==> src/rtl/vga_rx_monitor.sv <==
// vga_rx_monitor: rebuilds pixel coordinates and colour from VGA sync edges,
// tracks lock against the expected timing, counts violations, signs each frame.
module vga_rx_monitor #(
  parameter int unsigned H_ACTIVE = 640,
  parameter int unsigned H_FP     = 16,
  parameter int unsigned H_SYNC   = 96,
  parameter int unsigned H_BP     = 48,
  parameter int unsigned V_ACTIVE = 480,
  parameter int unsigned V_FP     = 10,
  parameter int unsigned V_SYNC   = 2,
  parameter int unsigned V_BP     = 33
) (
  input  logic        clk,
  input  logic        rst_n,
  input  logic [7:0]  vga_in_i,
  output logic        pix_valid_o,
  output logic [9:0]  pix_x_o,
  output logic [9:0]  pix_y_o,
  output logic [5:0]  pix_rgb_o,
  output logic        frame_done_o,
  output logic [15:0] frame_sig_o,
  output logic        locked_o,
  output logic [7:0]  err_count_o
);

  localparam int unsigned H_TOTAL = H_ACTIVE + H_FP + H_SYNC + H_BP;
  localparam int unsigned V_TOTAL = V_ACTIVE + V_FP + V_SYNC + V_BP;
  localparam logic [9:0]  H_SEED  = 10'(H_ACTIVE + H_FP);
  localparam logic [9:0]  V_SEED  = 10'(V_ACTIVE + V_FP);
  localparam logic [9:0]  H_LAST  = 10'(H_TOTAL - 1);
  localparam logic [9:0]  V_LAST  = 10'(V_TOTAL - 1);
  localparam logic [9:0]  H_ACT   = 10'(H_ACTIVE);
  localparam logic [9:0]  V_ACT   = 10'(V_ACTIVE);
  localparam logic [9:0]  X_END   = 10'(H_ACTIVE - 1);
  localparam logic [9:0]  Y_END   = 10'(V_ACTIVE - 1);

  typedef enum logic [1:0] {
    SEARCH  = 2'd0,
    HSYNCED = 2'd1,
    VSYNCED = 2'd2,
    LOCKED  = 2'd3
  } state_e;

  function automatic logic [15:0] rotl1(input logic [15:0] v);
    return {v[14:0], v[15]};
  endfunction

  // A horizontal violation outranks everything and decides between HSYNCED and SEARCH.
  function automatic state_e next_state(input state_e cur, input logic hedge,
                                        input logic vedge, input logic h_viol,
                                        input logic v_viol, input logic v_at);
    state_e nxt;
    nxt = cur;
    case (cur)
      SEARCH: begin
        if (hedge) nxt = HSYNCED;
        else       nxt = SEARCH;
      end
      HSYNCED: begin
        if (h_viol)     nxt = hedge ? HSYNCED : SEARCH;
        else if (vedge) nxt = VSYNCED;
        else            nxt = HSYNCED;
      end
      VSYNCED: begin
        if (h_viol)              nxt = hedge ? HSYNCED : SEARCH;
        else if (vedge && v_at)  nxt = LOCKED;
        else if (v_viol)         nxt = HSYNCED;
        else                     nxt = VSYNCED;
      end
      LOCKED: begin
        if (h_viol)      nxt = hedge ? HSYNCED : SEARCH;
        else if (v_viol) nxt = HSYNCED;
        else             nxt = LOCKED;
      end
      default: nxt = SEARCH;
    endcase
    return nxt;
  endfunction

  logic [7:0]  s_q;
  logic        hs_prev_q, vs_prev_q;
  logic [9:0]  px_q, py_q;
  state_e      state_q, state_d;
  logic        locked_q;
  logic        valid_q, done_q;
  logic [9:0]  x_q, y_q;
  logic [5:0]  rgb_q;
  logic [15:0] acc_q, acc_d, sig_q;
  logic [7:0]  err_q, err_d;

  logic        hedge_s, vedge_s, h_viol_s, v_viol_s, v_at_s, viol_s;
  logic [9:0]  px_inc_s, py_inc_s, px_d, py_d;
  logic [5:0]  rgb_s;
  logic        valid_d, done_d;

  // Coordinate prediction for the sample in S, violation detection and signature update.
  always_comb begin
    hedge_s  = ~s_q[7] & hs_prev_q;
    vedge_s  = ~s_q[3] & vs_prev_q;
    px_inc_s = (px_q == H_LAST) ? 10'd0 : px_q + 10'd1;
    px_d     = hedge_s ? H_SEED : px_inc_s;
    if (px_d == 10'd0) begin
      py_inc_s = (py_q == V_LAST) ? 10'd0 : py_q + 10'd1;
    end else begin
      py_inc_s = py_q;
    end
    py_d     = vedge_s ? V_SEED : py_inc_s;
    h_viol_s = hedge_s ? (px_inc_s != H_SEED) : (px_inc_s == H_SEED);
    v_at_s   = (px_d == 10'd0) && (py_inc_s == V_SEED);
    v_viol_s = vedge_s ? ~v_at_s : v_at_s;
    viol_s   = (h_viol_s && (state_q != SEARCH)) ||
               (v_viol_s && ((state_q == VSYNCED) || (state_q == LOCKED)));
    state_d  = next_state(state_q, hedge_s, vedge_s, h_viol_s, v_viol_s, v_at_s);
    rgb_s    = {s_q[0], s_q[4], s_q[1], s_q[5], s_q[2], s_q[6]};
    valid_d  = (state_d == LOCKED) && (px_d < H_ACT) && (py_d < V_ACT);
    done_d   = valid_d && (px_d == X_END) && (py_d == Y_END);
    if (valid_d) begin
      if ((px_d == 10'd0) && (py_d == 10'd0)) begin
        acc_d = {10'd0, rgb_s};
      end else begin
        acc_d = rotl1(acc_q) + {10'd0, rgb_s};
      end
    end else begin
      acc_d = acc_q;
    end
    if (viol_s && (err_q != 8'hFF)) begin
      err_d = err_q + 8'd1;
    end else begin
      err_d = err_q;
    end
  end

  // Lock FSM; locked follows the state being entered so it lines up with the O stage.
  always_ff @(posedge clk or negedge rst_n) begin
    if (!rst_n) begin
      state_q  <= SEARCH;
      locked_q <= 1'b0;
    end else begin
      state_q  <= state_d;
      locked_q <= (state_d == LOCKED);
    end
  end

  // Input register with sync history held high across reset, counters and O stage.
  always_ff @(posedge clk or negedge rst_n) begin
    if (!rst_n) begin
      s_q       <= 8'h88;
      hs_prev_q <= 1'b1;
      vs_prev_q <= 1'b1;
      px_q      <= 10'd0;
      py_q      <= 10'd0;
      valid_q   <= 1'b0;
      x_q       <= 10'd0;
      y_q       <= 10'd0;
      rgb_q     <= 6'd0;
      done_q    <= 1'b0;
      acc_q     <= 16'd0;
      sig_q     <= 16'd0;
      err_q     <= 8'd0;
    end else begin
      s_q       <= vga_in_i;
      hs_prev_q <= s_q[7];
      vs_prev_q <= s_q[3];
      px_q      <= px_d;
      py_q      <= py_d;
      valid_q   <= valid_d;
      x_q       <= px_d;
      y_q       <= py_d;
      rgb_q     <= rgb_s;
      done_q    <= done_d;
      acc_q     <= acc_d;
      sig_q     <= done_d ? acc_d : sig_q;
      err_q     <= err_d;
    end
  end

  assign pix_valid_o  = valid_q;
  assign pix_x_o      = x_q;
  assign pix_y_o      = y_q;
  assign pix_rgb_o    = rgb_q;
  assign frame_done_o = done_q;
  assign frame_sig_o  = sig_q;
  assign locked_o     = locked_q;
  assign err_count_o  = err_q;

endmodule

==> config.mk <==
export PLATFORM = asap7
export DESIGN_NAME = vga_rx_monitor
export DESIGN_NICKNAME = d
export VERILOG_FILES = /design/src/rtl/vga_rx_monitor.sv
export SDC_FILE = /design/constraint.sdc
export NUM_CORES = 1
export LEC_CHECK = 0
export ABC_AREA = 0
export BUFFER_PORTS_ARGS = -buffer_cell BUFx4_ASAP7_75t_R
export CELL_PAD_IN_SITES_DETAIL_PLACEMENT = 0
export CELL_PAD_IN_SITES_GLOBAL_PLACEMENT = 2
export CORE_MARGIN = 2.5
export CORE_UTILIZATION = 43
export CORNER = TC
export DETAILED_ROUTE_END_ITERATION = 8
export PLACE_DENSITY = 0.93
export SLEW_MARGIN = 0
export SYNTH_ARGS = -nofsm -noshare
export SYNTH_HDL_FRONTEND = slang
export SYNTH_SLANG_ARGS = --single-unit
==> constraint.sdc <==
# times in ps, capacitances in fF
create_clock -name clk -period 1330 [get_ports clk]
set_input_delay 66.5 -clock clk [delete_from_list [all_inputs] [get_ports clk]]
set_output_delay 66.5 -clock clk [all_outputs]
set_load 2 [all_outputs]
==> flow_summary.ini <==
[route]
remaining_drc_errors = 0
drt.antenna.violating_nets = 0
routed-via-count = 4993
postRouteWirelength_um = 1500
detail_route.iter0.violations = 143
post_drt_wl_per_cell_um = 2.08
routed_via_density = 6.93
drt_pre_antenna_iters = 4

[synthesis]
ys_seq_area_frac = 0.437
yosysTopAreaCell = DFFASRHQNx1_ASAP7_75t_R
syn_inst = 497
synthTopCellsByCount = INVx1_ASAP7_75t_R, DFFASRHQNx1_ASAP7_75t_R, AO21x1_ASAP7_75t_R, OR3x1_ASAP7_75t_R
synth_area_per_cell_um2 = 0.141
synthesis.yosys.warnings = 1
yosys_most_used_dff = DFFASRHQNx1_ASAP7_75t_R
post_synth_main_area_contributors = DFFASRHQNx1_ASAP7_75t_R, INVx1_ASAP7_75t_R, XNOR2x2_ASAP7_75t_R, AO21x1_ASAP7_75t_R, OA21x2_ASAP7_75t_R
synth.ff_latch_count = 81
synthDominantCellAreaShare = 0.437
synthMostInstantiatedCell = INVx1_ASAP7_75t_R
synth.cell_area_um2 = 70.3
yosysUniqueCellTypes = 37
postSynth.asyncResetShare = 1.00

[worst_setup_path]
critPathArrivalTime_ps = 779
worst_r2r_path_depth = 10
critPathMaxStageDelay_ps = 113
critical_path.max_fanout = 29
worstSetupPathType = reg -> reg
cp_cell_sequence = OR5x1 -> NOR2x1 -> AO21x1 -> AND4x1 -> AND4x1 -> XNOR2x2 -> OR4x1 -> AO32x1 -> NAND2x2 -> OA21x2
regToRegSetupSlack_ps = 599
critical_path_required_ps = 1378
cp-start-kind = register
slowest_stage = AO32x1_ASAP7_75t_R
crit_top_cell = AND4x1_ASAP7_75t_R
timing.critical_path.to_type = register

[power_and_ir_drop]
power_density_nw_per_um2 = 1850
ir_worst_vdd_mv = 0.660
static-leakage-power_nw = 66.5

[place]
hpwl_um = 1140
io_buffers = 62
place_congestion = 0.558
placement.setup.worst_slack_ps = 610
dpl.cell_count = 705

[floorplanning]
placementRows = 46
boundaryPins = 63
starting_density = 0.444
core_region_area_um2 = 158
floorplan.die.height_um = 17.8
fp.dieArea_um2 = 316
dieWidth_um = 17.8

[finish]
fill_cells = 850
layoutNonFillerInstCount = 720
layout-drive-gt1-share = 0.285
finish.utilization = 0.519
fin_nets = 638
area_growth_pct = 16.8
antenna_cells = 0

[clock_tree]
post_cts.resized_instances = 0
ctsLongestPathBuffers = 2
clkLatencyLatePin_ps = 66
clock_sink_count = 81
num_cts_buffers = 9
hold_buffers = 0
clock_tree_from_tritoncts = built
cts_post_setup_buffers_inserted = 0
htree_num_levels = 3
cts_root_buf = BUFx4_ASAP7_75t_R
clk_slew_on_worst_s_h_paths_ps = 26

[timing]
number_of_pins_exceeding_their_max_slew_limit_in_the_final_report = 0
rsz0062_at_grt = no
worst_margin_pin_slew_ps = 252
setup_violations = 0
finalWorstSetupSlack_ps = 599
timing.final.crit_period_ps = 731
post-route-period-util = 0.550
fmax_mhz = 1370
worst_clock_skew_ps = 5.04
count_of_final_hold_check_violations = 0
setup-tns-final_ps = 0
maxSlewHeadroom = 0.213

[global_route]
first_global_vias = 4523
global_route.overflow_total = 0
groute.usage.overall = 0.0572
grt_start_max_net_pins = 52
grt_first_pass_wirelength_um = 2370

[worst_hold_path]
hold-path-cell-count = 1
hold_class = in -> reg

[status]
status = complete, no violations

[job]
max_cap_violations = 0
==> registers in the layout, indices dropped and copies added (netlist names) <==
signal	cells
pix_x_o	10
frame_sig_o	16
err_count_o	8
state_q	2
pix_y_o	10
hs_prev_q	1
vs_prev_q	1
s_q	8
locked_o	1
pix_rgb_o	6
frame_done_o	1
acc_q	16
pix_valid_o	1
==> path summary, 6_finish.rpt <==
| path | start | endpoint |
|---|---|---|
| min in group asynchronous | rst_n | frame_sig_o[15]$_DFFE_PN0P_ |
| worst min-delay path | vga_in_i[3] | s_q[3]$_DFF_PN1_ |
| worst min register to register | s_q[3]$_DFF_PN1_ | vs_prev_q$_DFF_PN1_ |
| max in group asynchronous | rst_n | hs_prev_q$_DFF_PN1_ |
| worst max-delay path | pix_x_o[3]$_DFF_PN0_ | acc_q[12]$_DFF_PN0_ |
| worst max register to register | pix_x_o[3]$_DFF_PN0_ | acc_q[12]$_DFF_PN0_ |
==> critical path: cells and delay by family (launching register included) <==
kind	cells	cell delay, ps
AND/OR/NAND/NOR	6	394
AO/OA/AOI/OAI	3	182
flip-flops	1	82
XOR/XNOR	1	42
==> where the power goes <==
part	total [mW]	switching, mW	internal (mW)
Sequential	0.0636	0.00626	0.0573
Combinational	0.0408	0.0207	0.0201
Clock	0.0476	0.0255	0.0221
Total	0.152	0.0525	0.0995
==> cell type report <==
class                   count  area [um^2]  area share
clock buffers              12         1.50      0.0183
clock inverters             3        0.262     0.00319
inverters                  83         3.63      0.0442
multi-input cells         305         33.4       0.407
flip-flops and latches     81         30.7       0.374
well taps                  92         2.68      0.0327
tie cells                  81         3.54      0.0431
repair buffers             63         6.42      0.0781
==> placed cells by master (no fill, tap or decap), types with 5 or more instances in the layout <==
master / synthesis / routed
OR3x1_ASAP7_75t_R: 25 / 25
AO21x1_ASAP7_75t_R: 30 / 30
OA21x2_ASAP7_75t_R: 22 / 22
BUFx4_ASAP7_75t_R: 0 / 71
AND2x2_ASAP7_75t_R: 22 / 22
OR5x1_ASAP7_75t_R: 9 / 9
AOI21x1_ASAP7_75t_R: 15 / 15
AND3x1_ASAP7_75t_R: 15 / 15
OR4x1_ASAP7_75t_R: 20 / 20
XNOR2x2_ASAP7_75t_R: 19 / 19
NOR2x1_ASAP7_75t_R: 18 / 18
DFFASRHQNx1_ASAP7_75t_R: 81 / 81
OAI21x1_ASAP7_75t_R: 15 / 15
OA31x2_ASAP7_75t_R: 5 / 5
OA22x2_ASAP7_75t_R: 10 / 10
INVx1_ASAP7_75t_R: 83 / 83
OR2x2_ASAP7_75t_R: 11 / 11
AND4x1_ASAP7_75t_R: 19 / 19
NAND2x1_ASAP7_75t_R: 21 / 21
TIEHIx1_ASAP7_75t_R: 1 / 81
==> stage by stage <==
step / instance area, um^2 / power, mW / hold WS (ps)
6_report: 82.2 / 0.152 / 5.44
5_1_grt: 82.2 / 0.158 / 0.272
4_1_cts: 82.2 / 0.153 / 3.79
3_5_place_dp: 80.4 / 0.106 / 56.6
3_3_place_gp: 80.4 / 0.106 / 56.5
2_1_floorplan: 73.8 / 0.0945 / 39.8
==> routing by layer <==
metal	vias up	part of all wire	wire length [um]	global-route usage
M7	-	0	0	0
M6	0	0	0	0
M5	2	0.025	37	0.0124
M4	48	0.11	160	0.0261
M3	326	0.52	783	0.119
M2	2773	0.34	517	0.119
M1	1844	-	-	-
==> kinds of logic (layout without fill, tap and decap cells) <==
kind of cell / count (synthesis) / after routing / synth area share
simple gates: 170 / 170 / 0.231
buf+inv: 110 / 161 / 0.0875
compound gates: 107 / 107 / 0.179
flops: 81 / 81 / 0.437
xor+xnor: 22 / 22 / 0.0502
fa+ha+maj: 6 / 6 / 0.0153
other cells: 1 / 81 / 0.000622
Note: power is estimated with default switching activity, not from simulation.
